## config.mk

```make
export PLATFORM = ihp-sg13g2
export DESIGN_NAME = cap_frame_ctrl
export DESIGN_NICKNAME = d
export VERILOG_FILES = /design/src/rtl/cap_pkg.sv /design/src/rtl/cap_geom_check.sv /design/src/rtl/cap_frame_ctrl.sv
export SDC_FILE = /design/constraint.sdc
export NUM_CORES = 1
export LEC_CHECK = 0
export ABC_AREA = 0
export BUFFER_PORTS_ARGS = -buffer_cell sg13g2_buf_4
export CAP_MARGIN = 10
export CORE_AREA = 20 20 210 157
export DETAILED_ROUTE_END_ITERATION = 8
export DIE_AREA = 0 0 230 177
export PLACE_DENSITY = 0.49
export SLEW_MARGIN = 20
export SYNTH_ARGS = -nofsm -noshare
export SYNTH_HDL_FRONTEND = slang
export SYNTH_HIERARCHICAL = 1
export SYNTH_SLANG_ARGS = --single-unit
```

## constraint.sdc

```tcl
create_clock -name pclk -period 2.2 [get_ports pclk]
set_clock_uncertainty 0.15 [all_clocks]
set_input_delay 0.22 -clock pclk [delete_from_list [all_inputs] [get_ports pclk]]
set_output_delay 0.22 -clock pclk [all_outputs]
set_load 0.05 [all_outputs]
```

## src/rtl/cap_pkg.sv

```systemverilog
// Shared types and default sensor geometry for the frame capture controller.
package cap_pkg;

  typedef enum logic [1:0] {
    IDLE     = 2'd0,
    ARM      = 2'd1,
    WAIT_SOF = 2'd2,
    CAPTURE  = 2'd3
  } cap_state_t;

  localparam int unsigned DEF_LINE_PIXELS = 640;
  localparam int unsigned DEF_FRAME_LINES = 480;
  localparam int unsigned DEF_DW          = 16;

endpackage

```

## src/rtl/cap_geom_check.sv

```systemverilog
// Line-length and frame-height checker: counts gated pixels per line and lines
// per frame, raising sticky error flags that clear on an accepted start.
module cap_geom_check
  import cap_pkg::*;
#(
  parameter int unsigned LINE_PIXELS = DEF_LINE_PIXELS,
  parameter int unsigned FRAME_LINES = DEF_FRAME_LINES
) (
  input  logic pclk,
  input  logic reset,
  input  logic clr,
  input  logic lv_q,
  input  logic lv_prev,
  input  logic line_end,
  input  logic fall,
  input  logic pass,
  output logic err_line,
  output logic err_frame
);

  localparam int unsigned PW = $clog2(2 * LINE_PIXELS + 1);
  localparam int unsigned LW = $clog2(2 * FRAME_LINES + 1);
  localparam logic [PW-1:0] PIX_EXP  = PW'(LINE_PIXELS);
  localparam logic [PW-1:0] PIX_MAX  = PW'(2 * LINE_PIXELS);
  localparam logic [LW-1:0] LINE_EXP = LW'(FRAME_LINES);
  localparam logic [LW-1:0] LINE_MAX = LW'(2 * FRAME_LINES);

  logic [PW-1:0] pix_cnt_q, pix_cnt_d;
  logic [LW-1:0] line_cnt_q, line_cnt_d;
  logic          err_line_q, err_line_d;
  logic          err_frame_q, err_frame_d;
  logic          eol;
  logic [LW-1:0] line_nxt;

  always_comb begin
    pix_cnt_d   = pix_cnt_q;
    line_cnt_d  = line_cnt_q;
    err_line_d  = err_line_q;
    err_frame_d = err_frame_q;
    // FV dropping while LV was still high closes the open line too
    eol      = line_end | (fall & lv_prev);
    line_nxt = line_cnt_q;

    if (eol) begin
      if (pass && (pix_cnt_q != PIX_EXP)) begin
        err_line_d = 1'b1;
      end
      pix_cnt_d = '0;
    end else if (lv_q && pass && (pix_cnt_q != PIX_MAX)) begin
      pix_cnt_d = pix_cnt_q + 1'b1;
    end

    if (eol && pass && (line_cnt_q != LINE_MAX)) begin
      line_nxt = line_cnt_q + 1'b1;
    end

    // Height is judged on the count including a line closed by this same fall
    if (fall) begin
      if (pass && (line_nxt != LINE_EXP)) begin
        err_frame_d = 1'b1;
      end
      line_cnt_d = '0;
    end else begin
      line_cnt_d = line_nxt;
    end

    if (clr) begin
      pix_cnt_d   = '0;
      line_cnt_d  = '0;
      err_line_d  = 1'b0;
      err_frame_d = 1'b0;
    end
  end

  always_ff @(posedge pclk or posedge reset) begin
    if (reset) begin
      pix_cnt_q   <= '0;
      line_cnt_q  <= '0;
      err_line_q  <= 1'b0;
      err_frame_q <= 1'b0;
    end else begin
      pix_cnt_q   <= pix_cnt_d;
      line_cnt_q  <= line_cnt_d;
      err_line_q  <= err_line_d;
      err_frame_q <= err_frame_d;
    end
  end

  assign err_line  = err_line_q;
  assign err_frame = err_frame_q;

endmodule

```

## src/rtl/cap_frame_ctrl.sv

```systemverilog
// Frame-level capture controller: arms on command, gates the sensor stream to
// whole frames through a 2-stage pipeline, and counts completed frames.
module cap_frame_ctrl
  import cap_pkg::*;
#(
  parameter int unsigned LINE_PIXELS = DEF_LINE_PIXELS,
  parameter int unsigned FRAME_LINES = DEF_FRAME_LINES,
  parameter int unsigned DW          = DEF_DW
) (
  input  logic          pclk,
  input  logic          reset,
  input  logic          FV,
  input  logic          LV,
  input  logic [DW-1:0] D_IN,
  input  logic          cmd_start,
  input  logic          cmd_stop,
  input  logic [7:0]    cfg_frames,
  output logic          FV_O,
  output logic          LV_O,
  output logic [DW-1:0] D_O,
  output logic          busy,
  output logic          frame_done,
  output logic [7:0]    frames_captured,
  output logic          err_line,
  output logic          err_frame
);

  cap_state_t    state_q, state_d;
  logic          fv_q, lv_q;
  logic [DW-1:0] d_q;
  logic          fv_prev_q, lv_prev_q;
  logic          fv_o_q, lv_o_q;
  logic [DW-1:0] d_o_q;
  logic          stop_pend_q, stop_pend_d;
  logic [7:0]    cfg_q, cfg_d;
  logic [7:0]    frames_q, frames_d;
  logic          frame_done_q, frame_done_d;
  logic          clr;
  logic          rise, fall, line_end, pass;

  assign rise     = fv_q & ~fv_prev_q;
  assign fall     = ~fv_q & fv_prev_q;
  assign line_end = ~lv_q & lv_prev_q;
  // A stop coinciding with start-of-frame must not leak a one-cycle fragment
  assign pass     = (state_q == CAPTURE) |
                    ((state_q == WAIT_SOF) & rise & ~cmd_stop);

  always_comb begin
    state_d      = state_q;
    stop_pend_d  = stop_pend_q;
    cfg_d        = cfg_q;
    frames_d     = frames_q;
    frame_done_d = 1'b0;
    clr          = 1'b0;

    case (state_q)
      IDLE: begin
        stop_pend_d = 1'b0;
        if (cmd_start && !cmd_stop) begin
          cfg_d    = cfg_frames;
          frames_d = '0;
          clr      = 1'b1;
          state_d  = ARM;
        end
      end
      ARM: begin
        if (cmd_stop) begin
          state_d = IDLE;
        end else if (!fv_q) begin
          state_d = WAIT_SOF;
        end
      end
      WAIT_SOF: begin
        if (cmd_stop) begin
          state_d = IDLE;
        end else if (rise) begin
          state_d = CAPTURE;
        end
      end
      CAPTURE: begin
        if (cmd_stop) begin
          stop_pend_d = 1'b1;
        end
        if (fall) begin
          frame_done_d = 1'b1;
          frames_d     = frames_q + 8'd1;
          if (stop_pend_q || cmd_stop ||
              ((cfg_q != 8'd0) && (frames_d == cfg_q))) begin
            state_d     = IDLE;
            stop_pend_d = 1'b0;
          end else begin
            state_d = WAIT_SOF;
          end
        end
      end
      default: state_d = IDLE;
    endcase
  end

  always_ff @(posedge pclk or posedge reset) begin
    if (reset) begin
      state_q      <= IDLE;
      fv_q         <= 1'b0;
      lv_q         <= 1'b0;
      d_q          <= '0;
      fv_prev_q    <= 1'b0;
      lv_prev_q    <= 1'b0;
      fv_o_q       <= 1'b0;
      lv_o_q       <= 1'b0;
      d_o_q        <= '0;
      stop_pend_q  <= 1'b0;
      cfg_q        <= '0;
      frames_q     <= '0;
      frame_done_q <= 1'b0;
    end else begin
      state_q      <= state_d;
      fv_q         <= FV;
      lv_q         <= LV;
      d_q          <= D_IN;
      fv_prev_q    <= fv_q;
      lv_prev_q    <= lv_q;
      fv_o_q       <= fv_q & pass;
      lv_o_q       <= lv_q & pass;
      d_o_q        <= d_q;
      stop_pend_q  <= stop_pend_d;
      cfg_q        <= cfg_d;
      frames_q     <= frames_d;
      frame_done_q <= frame_done_d;
    end
  end

  cap_geom_check #(
    .LINE_PIXELS(LINE_PIXELS),
    .FRAME_LINES(FRAME_LINES)
  ) u_geom (
    .pclk     (pclk),
    .reset    (reset),
    .clr      (clr),
    .lv_q     (lv_q),
    .lv_prev  (lv_prev_q),
    .line_end (line_end),
    .fall     (fall),
    .pass     (pass),
    .err_line (err_line),
    .err_frame(err_frame)
  );

  assign FV_O            = fv_o_q;
  assign LV_O            = lv_o_q;
  assign D_O             = d_o_q;
  assign busy            = (state_q != IDLE);
  assign frame_done      = frame_done_q;
  assign frames_captured = frames_q;

endmodule

```

Word level (Yosys, flattened, before mapping)
Index checks and enable logic that the tools add are counted.
{ "word_totals": {"register_bits": 81, "in_bits": 30, "output_inout_bits": 30} }
{ "classes": {"addsub": 3, "n_eq_ne": 12, "n_mux": 31, "bitwise_logic": 14, "reduce_logical": 25} }
{ "ops": {"columns": ["operator", "n"], "rows": [
  ["$mux W11", 3],
  ["$mux W10", 3],
  ["$mux W8", 2],
  ["$pmux W8 S2", 1],
  ["$mux W2", 7],
  ["$mux W1", 13],
  ["$reduce_bool A2 Y1", 6],
  ["$add A11 B1 Y11 const B", 1],
  ["$ne A11 B10 Y1 const B", 1],
  ["$ne A11 B11 Y1 const B", 1],
  ["$add A10 B1 Y10 const B", 1],
  ["$ne A10 B10 Y1 const B", 1],
  ["$ne A10 B9 Y1 const B", 1],
  ["$add A8 B1 Y8 const B", 1],
  ["$and A1 B1 Y1", 8],
  ["$eq A8 B8 Y1", 1],
  ["$logic_and A1 B1 Y1", 8],
  ["$pmux W2 S4", 1],
  ["$reduce_bool A8 Y1", 1],
  ["$ne A3 B3 Y1 const B", 2],
  ["$reduce_and A2 Y1", 3],
  ["$eq A2 B2 Y1 const B", 2],
  ["$not A1 Y1", 4],
  ["$reduce_and A4 Y1", 1],
  ["other kinds (10)", 12]
]} }

Logic depth before layout (Yosys ltp)
Gate-level depths: netlist (run 1).
{ "depth": {"ltp_word": 13, "mapped_depth": 9, "ltp_nobuf": 9} }

Cells and area by module
The synthesis (run 1) kept the hierarchy.
{ "modules_own_cells": {"columns": ["module", "n_inst", "cells_each", "area_each_um2", "seq_area_each_um2"], "rows": [
  ["cap_frame_ctrl", 1, 181, 4085.8, 2841.4],
  ["cap_geom_check", 1, 125, 2148.2, 1126.7]
]} }

Least setup slack after synthesis (run 1)
No wires, ideal clock.
{ "synth_timing": {"path_type": "in2reg", "start": "in cmd_stop", "end": "reg u_geom.pix_cnt_q[8]", "setup_ns": 0.122, "t_arrival_ns": 1.351, "t_required_ns": 1.928, "slack_ns": 0.577, "path_stages": 8, "n_path_buf": 0, "path_cell_list": "nor3_1 nor2_1 nor2b_1 and4_2 and4_1 nand4_1 xnor2_1 nor2_1"} }
{ "synth_via": {"elab_chain_cells": 6, "word_cells_on_any_way": 11} }
{ "synth_rtl": {"columns": ["element", "line_no", "rtl"], "rows": [
  ["from (decl)", "cap_frame_ctrl.sv:16", "input logic cmd_stop,"],
  ["$not A1 Y1", "cap_frame_ctrl.sv:46", "((state_q == WAIT_SOF) & rise & ~cmd_stop);"],
  ["$and A1 B1 Y1", "cap_frame_ctrl.sv:46", null],
  ["$or A1 B1 Y1", "cap_frame_ctrl.sv:45", "assign pass = (state_q == CAPTURE) |"],
  ["via pass", "cap_frame_ctrl.sv:39", "logic rise, fall, line_end, pass;"],
  ["$logic_and A1 B1 Y1 (2 in series)", "cap_geom_check.sv:49", "end else if (lv_q && pass && (pix_cnt_q != PIX_MAX)) begin"],
  ["$reduce_bool A3 Y1 (no source line)", null, null],
  ["to (signal assigned)", "cap_geom_check.sv:82", "pix_cnt_q <= pix_cnt_d;"],
  ["to (decl)", "cap_geom_check.sv:28", "logic [PW-1:0] pix_cnt_q, pix_cnt_d;"]
]} }
The timed path passes the listed nets, and every way through them passes these cells.
A chain may end at the register's enable or synchronous reset.

Worst setup path in the final report (run 1)
Ends and elaborated chain as after synthesis.

==> results.tsv, run 1 <==
metric	value	unit
setup repair after global routing missed its margin	false	
Mapped Cells	306	
Die W	230	um
post-CTS sizing	0	
final setup violation count	0	
slowest CP cell	dlygate4sd3_1	
Vias/cell	5.80	
Slew Limit Headroom	85.3	%
P_leak	1100	nW
Initial Util	24.9	%
htree depth	4	
most frequent cells after synthesis	dfrbpq_1, nor2_1, nand2_1, o21ai_1, a21oi_1	
core area	25100	um^2
Setup TNS Final	0	ns
run status	finished with violations	
final period utilization	83.3	%
DRC	0	
synthesized cell area	6230	um^2
ys flop type	dfrbpq_1	
Clk Latency, worst-skew pair	0.30	ns
final hold vios	0	
CP Class	input port to flip-flop	
crit-path max FO	6	
CP peak stage delay	0.37	ns
Sequential Area	3970	um^2
CTS tree	built	
sequential element share of the synthesized area	63.7	%
initial antenna violation count	0	
largest net degree at the start of global routing	17	
die area	40700	um^2
IO buf count	59	
area taken by multi-input logic gates	2080	um^2
flip-flop and latch count after synthesis	81	
hold_ws	0.0394	ns
max-cap violations	0	
DRT Wirelength	11.7	mm
Util after Layout	33.7	%
vias in the first global route	2738	
Routed Antenna Nets	0	
worst path cell trace	dlygate4sd3_1 > buf_4 > nor3_1 > nor2_1 > nor2b_1 > and4_2 > and4_1 > nand4_1 > xnor2_1 > nor2_1	
Clock Path Buffers	2	
die span in y	177	um
average wire per standard cell	26.7	um
Total GRT Usage	4.03	%
top-count cell post-synth	dfrbpq_1	
worst slew pin tran	0.368	ns
cts bufs inserted	17	
# nets final	456	
fin crit period	1.83	ns
startpoint types	input port	
required time of the critical path	2.23	ns
HP Class	flip-flop to flip-flop	
io pins	60	
Yosys Warn Count	4	
fill count	1581	
element type at the critical path end	flip-flop	
PD cells	491	nW/um^2
Area contributors post-synth	dfrbpq_1, nor2_1, xnor2_1	
clock root buffer master	buf_8	
layout cell share with drive strength beyond 1	19.4	%
first drt pass iteration count	4	
Area Growth Syn to Fin	35.6	%
cell type with the highest aggregate area in the netlist	dfrbpq_1	
Buf+Inv Stages, Crit Path	2	
failing checks	fanout limit	
Clock Sinks	81	
detailed-route via count	2545	
top cell type's share of synthesized area	63.7	%
Worst IR Drop VDD	7160	uV
routability cong.	0.485	
synth unique cells	35	
# diodes	0	
Worst EP arrival	1.86	ns
CP top delay family	simple AND/OR/NAND/NOR gates	
CP dominant cell by count	nor2_1	
Avg Inst Size Synth	20.4	um^2
maximum clock rate	0.546	GHz
syn_nets	336	
global-route wire length before repair	18.3	mm
grt total ovfl	0	
DR iter-0 viols	132	
final slew viol count	0	
max-fanout violation count	1	
Tapcell Cnt	0	
DP HPWL	8.70	mm
row count	35	
Worst-path clk slew	0.03	ns
## worst register-to-register path: stages (launching register included)
cell and delay, ns:
dfrbpq_1 0.23, inv_1 0.05, nor3_1 0.12, nor2_1 0.06
nor2b_1 0.19, and4_2 0.27, and4_1 0.21, nand4_1 0.15
xnor2_1 0.12, nor2_1 0.05
## metal layers
metal	wire length, um	GRT usage (%)	up-vias
Metal3	5190	6.74	15
Metal4	47	0	0
Metal2	6470	9.68	1153
Metal5	0	0	-
Metal1	-	-	1377
## sequential cells by signal (all words and copies together), names as in the netlist
signal             cells
D_O                   16
FV_O                   1
LV_O                   1
cfg_q                  8
d_q                   16
frame_done             1
frames_captured        8
fv_prev_q              1
fv_q                   1
lv_prev_q              1
lv_q                   1
state_q                2
stop_pend_q            1
u_geom/err_frame       1
u_geom/err_line        1
u_geom/line_cnt_q     10
u_geom/pix_cnt_q      11
## layout by cell type (no fill, tap or decap), types with 6 or more instances in the layout
master         netlist  layout
a21oi_1             16      16
nor3_1              13      13
mux2_1               6       6
nor2_1              33      33
dlygate4sd3_1        0      28
buf_4                2      59
nor4_1               9       9
nor2b_1              6       6
inv_1               15      30
o21ai_1             17      17
xnor2_1             15      15
dfrbpq_1            81      81
nand3_1             13      13
buf_1                4      19
xor2_1              13      13
buf_16               0      16
nand4_1              9       9
nand2_1             19      19
## report_power, final
part | internal, mW | switching (mW)
Sequential | 2.09 | 0.0583
Clock | 1.11 | 0.502
Combinational | 0.178 | 0.209
Total | 3.38 | 0.769
## layout make-up
cell class	instances	area share (%)
inverter	17	1.14
timing repair buffer	109	17.5
sequential	81	46.9
clock buffer	17	8.86
multi-input combinational	200	24.6
clock inverter	15	0.966
## worst paths after layout
| kind | start | endpoint | cells past startpoint | slack, ns |
|---|---|---|---|---|
| max in group asynchronous | reset | u_geom/pix_cnt_q[2]$_DFFE_PP0P_ | 4 | 1.30 |
| min in group asynchronous | reset | u_geom/line_cnt_q[5]$_DFF_PP0_ | 2 | 0.13 |
| min reg2reg | d_q[1]$_DFF_PP0_ | D_O[1]$_DFF_PP0_ | 0 | 0.04 |
| max | cmd_stop | u_geom/pix_cnt_q[8]$_DFFE_PP0P_ | 10 | 0.37 |
| min | d_q[1]$_DFF_PP0_ | D_O[1]$_DFF_PP0_ | 0 | 0.04 |
| max reg2reg | fv_q$_DFF_PP0_ | u_geom/pix_cnt_q[8]$_DFFE_PP0P_ | 9 | 0.49 |
## per-stage QoR
stage	cell area [um^2]	cells	total power [mW]	setup WS [ns]
3_5_place_dp	7170	379	2.53	0.418
2_1_floorplan	6230	306	2.38	0.577
6_report	8450	439	4.15	0.368
4_1_cts	8450	439	4.19	0.356
3_3_place_gp	7170	379	2.52	0.468
5_1_grt	8450	439	4.29	0.270
## cell families (layout without fill, tap and decap cells)
group | count (synthesis) | count (layout) | share of synthesized area [%]
buffers and inverters | 25 | 158 | 3.00
AO/OA/AOI/OAI | 43 | 43 | 6.75
flip-flops | 81 | 81 | 63.7
multiplexers | 7 | 7 | 2.36
XOR/XNOR | 28 | 28 | 6.52
AND/OR/NAND/NOR | 122 | 122 | 17.7
## what timing repair did
item                      CTS  global route
setup buffers               0             0
hold endpoints to repair   27             0
hold buffers               28             0
Note: power is estimated with default switching activity, not from simulation.
==> run 2: changes to the inputs <==
--- a/config.mk
+++ b/config.mk
@@ -11,7 +11,7 @@
 export CORE_AREA = 20 20 210 157
 export DETAILED_ROUTE_END_ITERATION = 8
 export DIE_AREA = 0 0 230 177
-export PLACE_DENSITY = 0.49
+export PLACE_DENSITY = 0.5
 export SLEW_MARGIN = 20
 export SYNTH_ARGS = -nofsm -noshare
 export SYNTH_HDL_FRONTEND = slang
==> constraint.sdc (replaced) <==
create_clock -name pclk -period 1.5 [get_ports pclk]
set_clock_uncertainty 0.15 [all_clocks]
set_input_delay 0.15 -clock pclk [delete_from_list [all_inputs] [get_ports pclk]]
set_output_delay 0.15 -clock pclk [all_outputs]
set_load 0.05 [all_outputs]
==> results.tsv, run 2 (synthesis gave the netlist of run 1 again) <==
metric	value	unit	change
CP Class	input port to flip-flop		
DP HPWL	8.76	mm	+0.70%
Routed Antenna Nets	0		unchanged
HP Class	flip-flop to flip-flop		
Metal4 WL post-DR	136	um	+190%
# nets final	476		+4.4%
max-fanout violation count	1		unchanged
failing checks	fanout limit		
wl on Metal2	5.73	mm	-11%
final hold vios	0		unchanged
Clock Sinks	81		unchanged
max-cap violations	0		unchanged
commonest cells after routing, fill and taps aside	dfrbpq_1, buf_4, buf_1, nor2_1		
fill count	1597		+1.0%
CTS tree	built		
vias in the first global route	2877		+5.1%
element type at the critical path end	flip-flop		
Total GRT Usage	4.04	%	+0.0096 points
die span in y	177	um	unchanged
final slew viol count	0		unchanged
core area	25100	um^2	unchanged
routability cong.	0.516		+6.4%
row count	35		unchanged
average wire per standard cell	25.6	um	-4.2%
leading cell type in the layout, fill and taps excluded	dfrbpq_1		
Clk Latency, worst-skew pair	0.30	ns	about the same
final period utilization	94.6	%	
Setup TNS Final	0	ns	unchanged
Vias/cell	5.70		-1.7%
IO buf count	59		unchanged
initial antenna violation count	0		unchanged
startpoint types	input port		
# diodes	0		unchanged
clock root buffer master	buf_8		
detailed-route via count	2615		+2.8%
P_leak	1090	nW	-1.1%
first drt pass iteration count	4		unchanged
CP peak stage delay	0.36	ns	about the same
die area	40700	um^2	unchanged
Slew Limit Headroom	88.1	%	+2.8 points
maximum clock rate	0.705	GHz	
Worst IR Drop VDD	8860	uV	+24%
Initial Util	24.9	%	unchanged
final setup violation count	0		unchanged
Die W	230	um	unchanged
setup slack at placement	0.00867	ns	-0.409 ns
WL Metal3	5.87	mm	+13%
crit-path max FO	7		+1
required time of the critical path	1.51	ns	-0.72 ns
Area Growth Syn to Fin	38.7	%	
grt total ovfl	0		unchanged
io pins	60		unchanged
Clock Path Buffers	2		unchanged
worst slew pin tran	0.298	ns	-0.0699 ns
DRT Wirelength	11.7	mm	+0.17%
slowest CP cell	dlygate4sd3_1		
worst setup slack after layout	0.0816	ns	-0.287 ns
run status	finished with violations		
Worst EP arrival	1.43	ns	-0.43 ns
DRC	0		unchanged
layout cell share with drive strength beyond 1	20.0	%	+0.68 points
Worst-path clk slew	0.03	ns	about the same
PD cells	705	nW/um^2	+44%
Tapcell Cnt	0		unchanged
cts bufs inserted	17		unchanged
global-route wire length before repair	18.4	mm	+0.55%
worst path cell trace	buf_4 > dlygate4sd3_1 > buf_1 > inv_1 > nand3_1 > inv_2 > nor2_1 > a21oi_1 > o21ai_1		
largest net degree at the start of global routing	17		unchanged
DR iter-0 viols	78		-41%
fin crit period	1.42	ns	
htree depth	4		unchanged
-- run 2: changes by cell type in the layout (fill, tap and decap cells not counted), sizes merged --
| cell | delta |
|---|---|
| buf | +19 |
| dlygate4sd3 | +1 |
-- run 2: through the flow --
stage	hold WS, ns	util (%)	cell area (um^2)	power [mW]	std cells
2_1_floorplan	0.0322	-	6240	3.50	306
3_3_place_gp	0.0336	29.1	7300	3.70	396
3_5_place_dp	0.0342	29.1	7300	3.71	396
4_1_cts	0.0277	34.3	8610	6.16	457
5_1_grt	0.0444	34.5	8650	6.31	459
6_report	0.0417	34.5	8650	6.09	459
-- run 2: what timing repair did --
action,CTS,global route
endpoints found under the setup margin,0,14
hold buffers,29,0
endpoints found under the hold margin,28,0
resized for setup,0,3
setup buffers,0,2
-- run 2: worst paths after layout --
path / start / endpoint / slack [ns] / depth (start not counted)
min in group asynchronous: reset / stop_pend_q$_DFFE_PP0P_ / 0.34 / 3
min: d_q[4]$_DFF_PP0_ / D_O[4]$_DFF_PP0_ / 0.04 / 0
max: cmd_stop / frames_captured[4]$_DFFE_PP0P_ / 0.08 / 9
min reg2reg: d_q[4]$_DFF_PP0_ / D_O[4]$_DFF_PP0_ / 0.04 / 0
max reg2reg: fv_q$_DFF_PP0_ / u_geom/pix_cnt_q[8]$_DFFE_PP0P_ / 0.10 / 9
max in group asynchronous: reset / D_O[11]$_DFF_PP0_ / 0.45 / 5
-- run 2: worst max-delay path: cells and delay by family --
kind / cells / cell delay [ns]
AOI/OAI and AO/OA: 2 / 0.23
buffers and inverters: 5 / 0.72
and+or+nand+nor: 2 / 0.33
-- run 2: layout make-up --
type,instances,area [um^2],area share (%)
Inverter,17,98.0,1.13
Clock buffer,17,749,8.67
Timing Repair Buffer,129,1650,19.1
Multi-Input combinational cell,200,2100,24.3
Sequential cell,81,3970,45.9
Clock inverter,15,81.6,0.944
-- run 2: report_power, final --
part	switching, mW	internal, mW	total [mW]
sequential	0.0888	3.07	3.16
clock	0.736	1.62	2.36
combinational	0.302	0.267	0.569
total	1.13	4.96	6.09
-- run 2: layer usage --
layer / global-route usage, % / share of wire [%] / vias up
Metal1: - / - / 1415
Metal2: 8.47 / 49 / 1171
Metal3: 7.73 / 50 / 29
Metal4: 0 / 1.2 / 0
Metal5: 0 / 0 / -
